$ cat config.mk
export PLATFORM = asap7
export DESIGN_NAME = led_bar_fader
export DESIGN_NICKNAME = d
export VERILOG_FILES = /design/src/rtl/led_bar_fader.sv
export SDC_FILE = /design/constraint.sdc
export NUM_CORES = 1
export LEC_CHECK = 0
export BUFFER_PORTS_ARGS = -buffer_cell BUFx4_ASAP7_75t_R
export CAP_MARGIN = 20
export CORE_UTILIZATION = 57
export CORNER = BC
export CTS_CLUSTER_SIZE = 12
export DETAILED_ROUTE_END_ITERATION = 10
export MAX_ROUTING_LAYER = M5
export PLACE_DENSITY_LB_ADDON = 0.15
export SLEW_MARGIN = 20
export SYNTH_ARGS = -nofsm -noshare
export SYNTH_HDL_FRONTEND = slang
export SYNTH_SLANG_ARGS = --single-unit
$ cat constraint.sdc
# times in ps, capacitances in fF
create_clock -name clk -period 270 [get_ports clk]
set_input_delay 13.5 -clock clk [delete_from_list [all_inputs] [get_ports clk]]
set_output_delay 13.5 -clock clk [all_outputs]
set_load 5 [all_outputs]
$ cat src/rtl/led_bar_fader.sv
// led_bar_fader: per-LED PWM drive with afterglow; a lit LED jumps to full, then fades linearly once released.
// Define LED_BAR_FADER_GAMMA_EN to square the level at the duty latch for a perceptually linear fade.
module led_bar_fader #(
  parameter int N_LEDS      = 10,
  parameter int PWM_BITS    = 8,
  parameter int DECAY_TICKS = 50000,
  parameter int DECAY_STEP  = 8
) (
  input  logic              clk,
  input  logic              rst,
  input  logic [N_LEDS-1:0] pat_in,
  input  logic              pat_valid,
  output logic [N_LEDS-1:0] led_out,
  output logic              frame_tick
);

  localparam int DW = (DECAY_TICKS > 1) ? $clog2(DECAY_TICKS) : 1;
  localparam logic [PWM_BITS-1:0] PWM_MAX  = '1;
  localparam logic [DW-1:0]       DEC_LAST = DW'(DECAY_TICKS - 1);
  localparam logic [PWM_BITS:0]   STEP_W   = (PWM_BITS + 1)'(DECAY_STEP);

  logic [PWM_BITS-1:0] pwm_cnt;
  logic [DW-1:0]       decay_cnt;
  logic                decay_hit;
  logic                frame_end;
  logic [N_LEDS-1:0]   led_nxt;

  assign decay_hit = (decay_cnt == DEC_LAST);
  assign frame_end = (pwm_cnt == PWM_MAX);

  always_ff @(posedge clk or posedge rst) begin
    if (rst) begin
      pwm_cnt    <= '0;
      decay_cnt  <= '0;
      frame_tick <= 1'b0;
      led_out    <= '0;
    end else begin
      pwm_cnt    <= pwm_cnt + PWM_BITS'(1);
      decay_cnt  <= decay_hit ? '0 : decay_cnt + DW'(1);
      frame_tick <= frame_end;
      led_out    <= led_nxt;
    end
  end

  for (genvar i = 0; i < N_LEDS; i++) begin : g_ch
    logic [PWM_BITS-1:0] level;
    logic [PWM_BITS-1:0] duty;
    logic [PWM_BITS-1:0] duty_nxt;
    logic [PWM_BITS:0]   dec_diff;

    // One bit wider so an underflow shows up as the top bit and clamps to zero.
    assign dec_diff = {1'b0, level} - STEP_W;

`ifdef LED_BAR_FADER_GAMMA_EN
    assign duty_nxt = PWM_BITS'(({{PWM_BITS{1'b0}}, level} * {{PWM_BITS{1'b0}}, level}) >> PWM_BITS);
`else
    assign duty_nxt = level;
`endif

    assign led_nxt[i] = (duty > pwm_cnt);

    always_ff @(posedge clk or posedge rst) begin
      if (rst) begin
        level <= '0;
        duty  <= '0;
      end else begin
        if (pat_valid && pat_in[i]) begin
          level <= PWM_MAX;
        end else if (decay_hit) begin
          level <= dec_diff[PWM_BITS] ? '0 : dec_diff[PWM_BITS-1:0];
        end
        // Duty only moves at the frame boundary so a PWM period never glitches.
        if (frame_end) begin
          duty <= duty_nxt;
        end
      end
    end
  end

endmodule

==> metrics list, run 1 <==
- The flow ran to the end, and the final reports show no timing, DRC or antenna violations.
* Slowest cell on the critical path: DFFASRHQNx1_ASAP7_75t_R
* Bufs on Longest Clock Path: 2
* CP cell instances: OR4x1 > OR5x1 > OR3x1 > OR3x1 > XOR2x2
- Entering global routing, the biggest net connects 57 pins.
- Setup violations remaining at the end of the flow were counted as 0.
- Detailed placer's ending HPWL: ~1500 um
- Post-layout min period: between 200 and 250 ps
- Total of buffers placed on input and output ports: 23
- Resized cells post-CTS: 0
- Number of non-filler instances in the completed layout: 1129
- Total core area: 213 um2
- VDD sags by at most 0.00455 V.
* Initial Utilization: 0.577
- List of most frequent post-synthesis cells: 155 x DFFASRHQNx1_ASAP7_75t_R, 68 x AOI21x1_ASAP7_75t_R, 62 x AND2x2_ASAP7_75t_R
- Global-route wire length before repair: 3470 um
- Yosys warns: 1
- Arr. time, crit path: 294 ps
- After floorplanning, the core was divided into 54 placement rows.
- Pwr/cell area: a little over 10000 nW/um2
* Clock-pin transition on the worst setup and hold timing paths: ~17 ps
- # fillers: ~1200
- Post-synthesis sequential element count: 155
- Critical path startpoint category: flop
- Kind of cell with the highest combined delay on the critical path: simple AND/OR/NAND/NOR gates
- The via count of the first global-routing pass is 7243.
- The die is 16.7 um tall.
- The number of buffers and inverters on the critical path is 0.
- Fraction of registers with async set or reset after synthesis: 1.00
- Dominant cells by area after synthesis: DFFASRHQNx1_ASAP7_75t_R 48%, AOI21x1_ASAP7_75t_R 6.4%, AND2x2_ASAP7_75t_R 4.4%
- Maximum clock frequency: slightly above 4000 MHz
* Clock latency at the later pin of the worst-skew pair: 65 ps
- Counting every instance in the synthesized netlist gives 791.
- Clock buffer count from CTS: 17
* Post-CTS Setup Repair Bufs: 0
- GP Congestion: 0.608
- Critical path depth: 5
- Final worst path period share: 0.898
* Post-Route WL: approximately 2100 um
- For this run, the slowest stage of the critical path takes 56 ps.
- The clock drives about 160 sinks.
- Yosys instantiated no cell more often than DFFASRHQNx1_ASAP7_75t_R.
- Post-synthesis cell type with the largest combined area: DFFASRHQNx1_ASAP7_75t_R
* Crit path required time: about 320 ps
* Yosys top cell area share: 0.477
* Root buffer selected by CTS: BUFx4_ASAP7_75t_R
- Post-synth cell types: 35
- TritonCTS built the clock tree.
- Most instantiated flip-flop cell in the synthesis netlist: DFFASRHQNx1_ASAP7_75t_R
- In the global route stage, overall resource usage came out at 0.122.
* # placed instances: 1058
- DIE WIDTH: ~17 um
- The worst setup path is captured at a flop.
- Layout overhead on the synthesized area: 16.2%
* Via Count: between 7000 and 8000
- In the routed design, unresolved DRC markers number 0.
- A synthesized cell averages 0.156 um2.
* Post-DR wirelength/cell: about 1.8 um
* Post-cts hold buffer count: 39
- Highest fanout seen on the critical path: 5
- Number of routed nets with antenna violations: 0
- Setup total negative slack on the finished layout was measured at 0 ps.
* Unrepaired setup endpoints after global routing: false
* Static Leak: 78.5 nW
- The worst setup path is of the flop to flop kind.
- The synthesized netlist occupies a cell area of 123 um2.
- For the pin with the worst max-slew slack, the measured transition is 173 ps.
* Diode insertion count for antenna repair: 0
- Htree depth: 4
- For this run the aggregate overflow at the end of global routing stands at 0.
- In this run the count of I/O pins placed on the die edge is 24.
- Among the stages of the critical path, the cell type that occurs most often is OR3x1_ASAP7_75t_R.
- Counting cells, the worst reg-to-reg path comes to 5.
- At the end of the flow, the number of nets in the layout was 1021.
* Type of the most critical hold path: input pin to async pin
- Using the TritonRoute via totals, the vias-per-cell ratio works out to between 6 and 7.
- Sequential-to-total area share from yosys stat: 0.477
* Share of final-layout standard cells stronger than drive strength 1: 0.304
- Final worst clock skew: ~5.4 ps
* Initial drt markers: about 200
- The die covers 279 um2.
- Final Slew Violations: 0
- The tool flagged a number of max-cap violations equal to 0.
- The first detailed-routing pass ran for 4 iterations.
* Count of final hold-check violations: 0
- Relative slew slack: 0.459
- The setup check on the worst reg-to-reg path leaves a slack of 27 ps.
## per-stage QoR
| step | hold WS (ps) | power [mW] | utilization | area (um2) | worst slack, ps |
|---|---|---|---|---|---|
| after floorplan | 17.4 | 0.646 | - | 130 | 40.6 |
| after CTS | 1.53 | 1.45 | 0.670 | 143 | 30.4 |
| after global placement | 36.8 | 0.659 | 0.630 | 134 | 34.6 |
| final | 1.37 | 1.44 | 0.670 | 143 | 27.4 |
| after detailed placement | 36.8 | 0.659 | 0.630 | 134 | 31.6 |
| after global routing | 1.86 | 1.48 | 0.670 | 143 | 21.4 |
## kinds of logic after synthesis
logic type,Yosys count,share of synthesized area
buf+inv,100,0.0505
flops,155,0.477
compound gates,191,0.184
other cells,1,0.000355
simple gates,288,0.217
fa+ha+maj,13,0.0139
xor+xnor,43,0.0560
## path summary, 6_finish.rpt
kind	from	to
setup / recovery	decay_cnt[0]	decay_cnt[12]
hold reg to reg	g_ch[0].duty_nxt[1]	g_ch[0].duty_nxt[1]
max in group asynchronous	rst	decay_cnt[3]
hold / removal	rst	g_ch[3].duty_nxt[3]
setup reg to reg	decay_cnt[0]	decay_cnt[12]
min in group clk	pat_in[4]	g_ch[4].duty_nxt[1]
## placed cells by master, fill, tap and decap left out, types with 13 or more instances in the layout
cell / instances
TIEHIx1_ASAP7_75t_R: 155
NOR2x1_ASAP7_75t_R: 22
XOR2x2_ASAP7_75t_R: 20
AND3x1_ASAP7_75t_R: 50
OAI21x1_ASAP7_75t_R: 29
AND2x2_ASAP7_75t_R: 62
OR3x1_ASAP7_75t_R: 46
MAJx2_ASAP7_75t_R: 13
AOI21x1_ASAP7_75t_R: 68
OA211x2_ASAP7_75t_R: 17
BUFx10_ASAP7_75t_R: 16
INVx1_ASAP7_75t_R: 53
AND4x1_ASAP7_75t_R: 27
BUFx4_ASAP7_75t_R: 24
XNOR2x2_ASAP7_75t_R: 23
AO21x1_ASAP7_75t_R: 13
NAND2x1_ASAP7_75t_R: 48
BUFx3_ASAP7_75t_R: 18
DFFASRHQNx1_ASAP7_75t_R: 155
BUFx2_ASAP7_75t_R: 39
OA21x2_ASAP7_75t_R: 32
## layer usage
| layer | routed length (um) | track usage | vias to the layer above |
|---|---|---|---|
| M1 | - | - | 3014 |
| M2 | 832 | 0.233 | 4412 |
| M3 | 1060 | 0.188 | 343 |
| M4 | 159 | 0.0212 | 22 |
| M5 | 22 | 0.0156 | 0 |
| M6 | 0 | - | 0 |
| M7 | 0 | - | - |
## final cells by class
| class | count | area, um2 | share of cell area |
|---|---|---|---|
| Tie cell | 155 | 6.78 | 0.0474 |
| Sequential cell | 155 | 58.8 | 0.411 |
| Clock buffer | 17 | 3.37 | 0.0235 |
| Tap cell | 108 | 3.15 | 0.0220 |
| Inverter | 55 | 2.46 | 0.0172 |
| Multi-Input combinational cell | 535 | 58.1 | 0.406 |
| Timing Repair Buffer | 89 | 8.08 | 0.0565 |
| Clock inverter | 15 | 2.39 | 0.0167 |
## flip-flops by register name (all words and copies together) (netlist names)
name           cells
g_ch.duty_nxt     60
decay_cnt         16
frame_tick         1
g_ch.duty         60
pwm_cnt            8
led_out           10
## worst min-delay path, cell delays in order
cell	delay, ps
BUFx2_ASAP7_75t_R	10
BUFx4_ASAP7_75t_R	17
BUFx2_ASAP7_75t_R	14
INVx3_ASAP7_75t_R	31
## power breakdown
part           switching (mW)  leakage (nW)  internal, mW
sequential        0.000000789          17.5         0.583
combinational          0.0525          56.6        0.0210
clock                   0.391          4.44         0.393
Power figures use the tool's default switching activity.
==> inputs of run 2 (changes only) <==
--- a/config.mk
+++ b/config.mk
@@ -7,12 +7,13 @@
 export LEC_CHECK = 0
 export BUFFER_PORTS_ARGS = -buffer_cell BUFx4_ASAP7_75t_R
 export CAP_MARGIN = 20
+export CORE_MARGIN = 2.5
 export CORE_UTILIZATION = 57
 export CORNER = BC
 export CTS_CLUSTER_SIZE = 12
 export DETAILED_ROUTE_END_ITERATION = 10
 export MAX_ROUTING_LAYER = M5
-export PLACE_DENSITY_LB_ADDON = 0.15
+export PLACE_DENSITY_LB_ADDON = 0.1
 export SLEW_MARGIN = 20
 export SYNTH_ARGS = -nofsm -noshare
 export SYNTH_HDL_FRONTEND = slang
==> run 2 against run 1 <==
  * Sequential share of layout area grew 0.084 points
  * Largest power group unchanged
  * Count of clock-buffer cells in the layout grew 2
  * Flip-flop and latch count is the same
  * Clock skew shrank 0.87 ps
  * Critical path depth grew 1
  * The run now ends with setup timing unresolved
  * Setup slack lost 34 ps
  * Final cell count shrank 0.53%
  * Maximum frequency shrank 12%
==> metrics list, run 2 (synthesis gave the netlist of run 1 again) <==
- CTS saw ~160 sinks.
- In this run the critical register-to-register path is launched from pwm_cnt[0].
* Htree depth: 4
- The flow ran to the end, but the final reports show violations.
- The final reports fail on setup timing.
* Number of standard-cell rows in the floorplan: 53
* DR WL M4: 173 um
- Number of nets at the end of the flow: 1017
- The endpoint identified for the worst register-to-register timing path is g_ch[1].duty[7].
- Post-DR wirelength/cell: 1.98 um
- Together, buffers and inverters on the worst path number 1.
- In the finished design, the share of the clock period the worst path needs comes to 1.02.
- DIE WIDTH: 19.7 um
* Relative slew slack: 0.553
* Type of the most critical hold path: input pin to async pin
* Count of final hold-check violations: 0
* Highest fanout seen on the critical path: 48
- Setup TNS after final layout: -14.4 ps
- Setup repair after global routing left no endpoint under its margin.
- Of the cells placed in the final design, the portion with a size suffix greater than 1 is 0.302.
- Total congestion overflow: 0
* Most frequent cells in the layout: 155 x DFFASRHQNx1_ASAP7_75t_R, 155 x TIEHIx1_ASAP7_75t_R, 68 x AOI21x1_ASAP7_75t_R, 62 x AND2x2_ASAP7_75t_R, 53 x INVx1_ASAP7_75t_R
- The worst path in the final design needs a cycle of between 200 and 300 ps, including I/O delays and setup.
- Post-Route WL: 2220 um
* Slew at the pin closest to its max-slew limit: around 140 ps
* Static Leak: 78.1 nW
* Number of setup violations in the final report: 4
* Cell count of the worst reg-to-reg path: 6
* CP cell instances: OR3x1 > OR5x1 > OR2x6 > BUFx6f > NAND2x1 > OA21x2
- Bufs on Longest Clock Path: 2
- Die Y-Extent: 19.7 um
- Final total power: 1.46 mW
- The detail route stage leaves a number of antenna-violating nets equal to 0.
- The final count of pins violating max slew came to 0.
- Detailed routing placed a total of about 1200 um of wire on M3.
* Clock latency at the later pin of the worst-skew pair: 63 ps
- The die covers ~390 um2.
* Via Count: 8029
* GP Congestion: 0.600
- Capturing element type of the critical path: flop
- CTS tree: done
* Routed M2 length: roughly 830 um
- The area growth from synthesis to layout is 16.0%.
* Maximum ir drop on the vdd rail: 0.00448 V
- The pre-antenna-repair detailed-routing pass consisted of 4 iterations.
* Clock-pin transition on the worst setup and hold timing paths: 14 ps
- 0 antenna diodes ended up in the layout.
- Number of global-route vias before repair: ~7500
- Global-route wire length before repair: roughly 3600 um
- # fillers: 1066
- Data on the critical path is required at its endpoint by between 300 and 400 ps.
- Pin count of the biggest net entering global routing: 61
- Based on the critical path, the design can be clocked at up to 3620 MHz.
- Worst setup slack after layout: -6.20 ps
- Detailed placement ended at an HPWL of 1550 um.
- Vias/cell: 7.15
* DRC viols: 0
- Root buffer selected by CTS: BUFx4_ASAP7_75t_R
* Total of buffers placed on input and output ports: 23
- The worst setup path is launched from a flop.
- Path type of the worst setup path: flop to flop
- Among all stages on the critical path, the largest delay is contributed by DFFASRHQNx1_ASAP7_75t_R.
- Number of top-level pins: 24
- Between clock sinks in the finished design, the worst skew comes to 4.49 ps.
- At the end of the flow the core is filled with cells to 0.682.
- Initial Utilization: 0.588
- Arr. time, crit path: 324 ps
- Pre-CTS setup slack: 12.6 ps
- On the worst path, the slowest cell contributes a delay of approximately 54 ps.
- Pwr/cell area: 10200 nW/um2
* Max-cap violations: 0
- Clock buffer count from CTS: 17
- Total core area: 209 um2
- Initial drt markers: 268
- Broken down by cell family, the worst path's largest delay share belongs to simple AND/OR/NAND/NOR gates.
- Global router's overall resource usage: 0.0910
- Register-to-register setup slack: -6 ps
-- run 2: timing repair --
action                                  4_1_cts  5_1_grt
hold endpoints to repair                     89        0
hold buffers                                 39        0
resized for setup                             0        1
setup buffers                                 0        4
endpoints found under the setup margin        0        5
-- run 2: per-stage QoR --
step	hold slack [ps]	std cells	cell area, um2
floorplan	17.4	945	130
global placement	33.6	1048	134
detailed placement	34.5	1048	134
CTS	0.860	1119	142
global route	0.603	1123	143
finish	1.18	1123	143
-- run 2: layer usage --
metal / part of all wire / global-route usage
M6: 0 / -
M2: 0.37 / 0.158
M4: 0.078 / 0.0169
M3: 0.53 / 0.147
M7: 0 / -
M5: 0.021 / 0.0173
-- run 2: how the worst max path moves through the flow --
stage,start,endpoint,cells after the start
after floorplan,decay_cnt[0],decay_cnt[12],5
after global placement,pwm_cnt[0],g_ch[3].duty[3],6
after detailed placement,pwm_cnt[0],g_ch[2].duty[7],6
after CTS,pwm_cnt[0],g_ch[7].duty[7],6
after global routing,pwm_cnt[0],g_ch[7].duty[7],6
final,pwm_cnt[0],g_ch[1].duty[7],6
-- run 2: power by group --
| group | internal [mW] | switching (mW) |
|---|---|---|
| registers | 0.584 | 0.000000789 |
| clock network | 0.419 | 0.384 |
| logic | 0.0201 | 0.0526 |
-- run 2: tightest hold or removal path: cells and delay by family --
family,cells,cell delay [ps]
buffers and inverters,5,72
-- run 2: layout make-up --
class / instances / area, um2 / share of cell area
Inverter: 55 / 2.46 / 0.0173
Sequential cell: 155 / 58.8 / 0.412
Tap cell: 106 / 3.09 / 0.0217
Clock buffer: 19 / 3.72 / 0.0260
Tie cell: 155 / 6.78 / 0.0475
Multi-Input combinational cell: 535 / 58.1 / 0.407
Clock inverter: 13 / 2.16 / 0.0151
Timing Repair Buffer: 85 / 7.67 / 0.0537
==> inputs of run 3 (changes only) <==
--- a/config.mk
+++ b/config.mk
@@ -12,6 +12,7 @@
 export CORNER = BC
 export CTS_CLUSTER_SIZE = 12
 export DETAILED_ROUTE_END_ITERATION = 10
+export GPL_TIMING_DRIVEN = 0
 export MAX_ROUTING_LAYER = M5
 export PLACE_DENSITY_LB_ADDON = 0.1
 export SLEW_MARGIN = 20
==> run 3 against run 2 <==
  * The flow now finishes without violations
  * Maximum frequency grew 6.6%
  * Die area is the same
  * First-iteration DRC count grew 2.6%
  * Highest routed layer unchanged
  * Core utilization grew 0.81 points
  * Critical endpoint is now g_ch[7].duty[2]
==> metrics list, run 3 (synthesis gave the netlist of run 1 again) <==
- The critical path starts at pwm_cnt[0].
* Net Switching: 436 uW
- Data arrives at the worst endpoint at between 300 and 400 ps.
* GP Congestion: 0.622
- Dividing the detail-routed wire length by the instance count gives 2.15 um.
- Counting the buffers created by CTS gives 17.
* Number of global-route vias before repair: 7426
* Type of the most critical hold path: input pin to flop
* Relative slew slack: 0.617
* Number of top-level pins: 24
* Crit path required time: 317 ps
* Global router's overall resource usage: 0.100
* Final worst path period share: 0.960
* Clock share of power: 0.544
- Path type of the worst setup path: flop to flop
- Number of standard-cell rows in the floorplan: 53
- Routed M2 length: 986 um
- Slowest cell on the critical path: DFFASRHQNx1_ASAP7_75t_R
* Share of total power in combinational logic: 0.053
- Highest fanout seen on the critical path: 10
- Clock latency on the worst-skew pair, taken at its later pin, is between 60 and 70 ps.
- Signal routing reaches up to M5.
* Pin count of the biggest net entering global routing: 65
* First-pass detailed-route iteration total: 5
* Die Y-Extent: 19.7 um
- Resized cells post-CTS: 0
- The number of buffers and inverters on the critical path is 2.
- For this run, design rule violations remaining after detail routing come to 0.
- Switching share of power: 0.302
- The initial utilization of the core area, before any placement, comes to 0.588.
* Vias/cell: 7.29
- CTS built an H-tree with a depth of 4.
- Endpoint, Worst Hold: g_ch[6].duty_nxt[7]
* DIE WIDTH: 19.7 um
- Once layout is complete, the utilization of the core stands at 0.690.
* Post-CTS Setup Repair Bufs: 0
* DR WL M4: 229 um
* FF-to-FF Start: pwm_cnt[0]
- Initial drt markers: 275
- Setup TNS after final layout: 0 ps
- Reg-to-Reg End: g_ch[7].duty[2]
* Bufs on Longest Clock Path: 2
* Unrepaired setup endpoints after global routing: false
- Kind of cell with the highest combined delay on the critical path: simple AND/OR/NAND/NOR gates
- Counting I/O delays and the setup requirement, the final critical path takes between 200 and 300 ps.
- Counting the fill cells in the layout gives 1091.
- Count of final hold-check violations: 0
- Post-Route WL: 2460 um
* Internal power consumption: 1.01 mW
- The floorplan step defined a die boundary enclosing 388 um2.
- In this run the register-to-register setup slack is between 10 and 15 ps.
- CTS tree: done
* Hold Crit Depth: 6
- Global-route wire length before repair: a little under 4000 um
- Number of nets at the end of the flow: between 1000 and 1500
- Total congestion overflow: 0
- Traced cell by cell, the critical path runs through OR3x1 > OR5x1 > OR2x6 > BUFx6f > BUFx4f > AOI21x1.
- Number of routed nets with antenna violations: 0
* Final worst clock skew: 5.58 ps
- Pwr/cell area: ~10000 nW/um2
- Cell count of the worst reg-to-reg path: 6
* Result of the run: completed
- The library cells used most frequently in the layout, excluding fill and tap cells, are 155 x DFFASRHQNx1_ASAP7_75t_R, 155 x TIEHIx1_ASAP7_75t_R, 70 x BUFx2_ASAP7_75t_R, 68 x AOI21x1_ASAP7_75t_R, 62 x AND2x2_ASAP7_75t_R.
* Capturing element type of the critical path: flop
- After legalization and detailed placement, the total HPWL measured 1780 um.
- Total of buffers placed on input and output ports: 23
- Via Count: 8354
* Flop pwr share: 0.403
* Diode insertion count for antenna repair: 0
- Across the run, the number of max-cap violations was 0.
* Layout overhead on the synthesized area: 17.4%
* Static Leak: approximately 80 nW
* Routed length on M3: 1210 um
* Critical path startpoint category: flop
- Share of final-layout standard cells stronger than drive strength 1: 0.315
* Number of setup violations in the final report: 0
* Total core area: 209 um2
- Maximum ir drop on the vdd rail: 0.00594 V
- Maximum clock frequency: 3860 MHz
- Clock-pin transition on the worst setup and hold timing paths: 18 ps
- Hold Path Origin: pat_in[6]
- Slew at the pin closest to its max-slew limit: around 120 ps
- On the worst path, the slowest cell contributes a delay of 59 ps.
- Clock net sink count: 155
- The final count of pins violating max slew was 0.
- The cell sitting at the root of the clock tree is a BUFx4_ASAP7_75t_R.
==> run 3: how the worst max path moves through the flow <==
stage / to / slack [ps] / depth (start not counted)
floorplan: decay_cnt[12] / 41 / 5
global placement: g_ch[2].duty[3] / 21 / 6
detailed placement: g_ch[2].duty[5] / 21 / 6
CTS: g_ch[2].duty[5] / 16 / 6
global route: g_ch[7].duty[2] / 9 / 6
finish: g_ch[7].duty[2] / 11 / 6
==> run 3: cell type report <==
cell class	instances	area, um2	area share
multi-input cells	535	58.0	0.402
clock buffers	18	3.54	0.0245
well taps	106	3.09	0.0214
tie cells	155	6.78	0.0469
repair buffers	64	5.83	0.0404
inverters	55	2.48	0.0172
clock inverters	13	2.16	0.0149
plain buffers	45	3.78	0.0261
flip-flops and latches	155	58.8	0.407
==> run 3: worst register-to-register path, stage delays in order (launching register included) <==
cell and delay, ps:
DFFASRHQNx1_ASAP7_75t_R 59, OR3x1_ASAP7_75t_R 41, OR5x1_ASAP7_75t_R 54, OR2x6_ASAP7_75t_R 29, BUFx6f_ASAP7_75t_R 18, BUFx4f_ASAP7_75t_R 29, AOI21x1_ASAP7_75t_R 14
==> run 3: through the flow <==
stage | hold slack, ps | power (mW) | setup WS (ps) | area, um2 | cells
floorplan | 17.4 | 0.646 | 40.6 | 130 | 945
global placement | 36.7 | 0.661 | 21.3 | 135 | 1074
detailed placement | 29.6 | 0.661 | 20.5 | 136 | 1076
CTS | 0.797 | 1.45 | 16.2 | 144 | 1146
global route | 0.239 | 1.48 | 8.58 | 144 | 1146
finish | 1.66 | 1.45 | 10.9 | 144 | 1146
==> run 3: timing repair <==
item | in CTS | in global routing
hold endpoints to repair | 96 | 0
hold buffers | 39 | 0
endpoints found under the setup margin | 0 | 0
==> run 3: metal layers <==
layer  vias to the layer above  global-route usage
M7                           -                   -
M4                          32              0.0215
M3                         483               0.153
M2                        4786               0.186
M6                           0                   -
M5                           0              0.0135
M1                        3053                   -
==> run 3: power groups by stage <==
stage / Combinational, mW / Clock, mW / Sequential (mW)
after floorplan: 0.0453 / 0 / 0.601
after global placement: 0.0584 / 0 / 0.603
after detailed placement: 0.0627 / 0 / 0.598
after CTS: 0.0748 / 0.791 / 0.584
after global routing: 0.0807 / 0.816 / 0.583
final: 0.0760 / 0.786 / 0.583
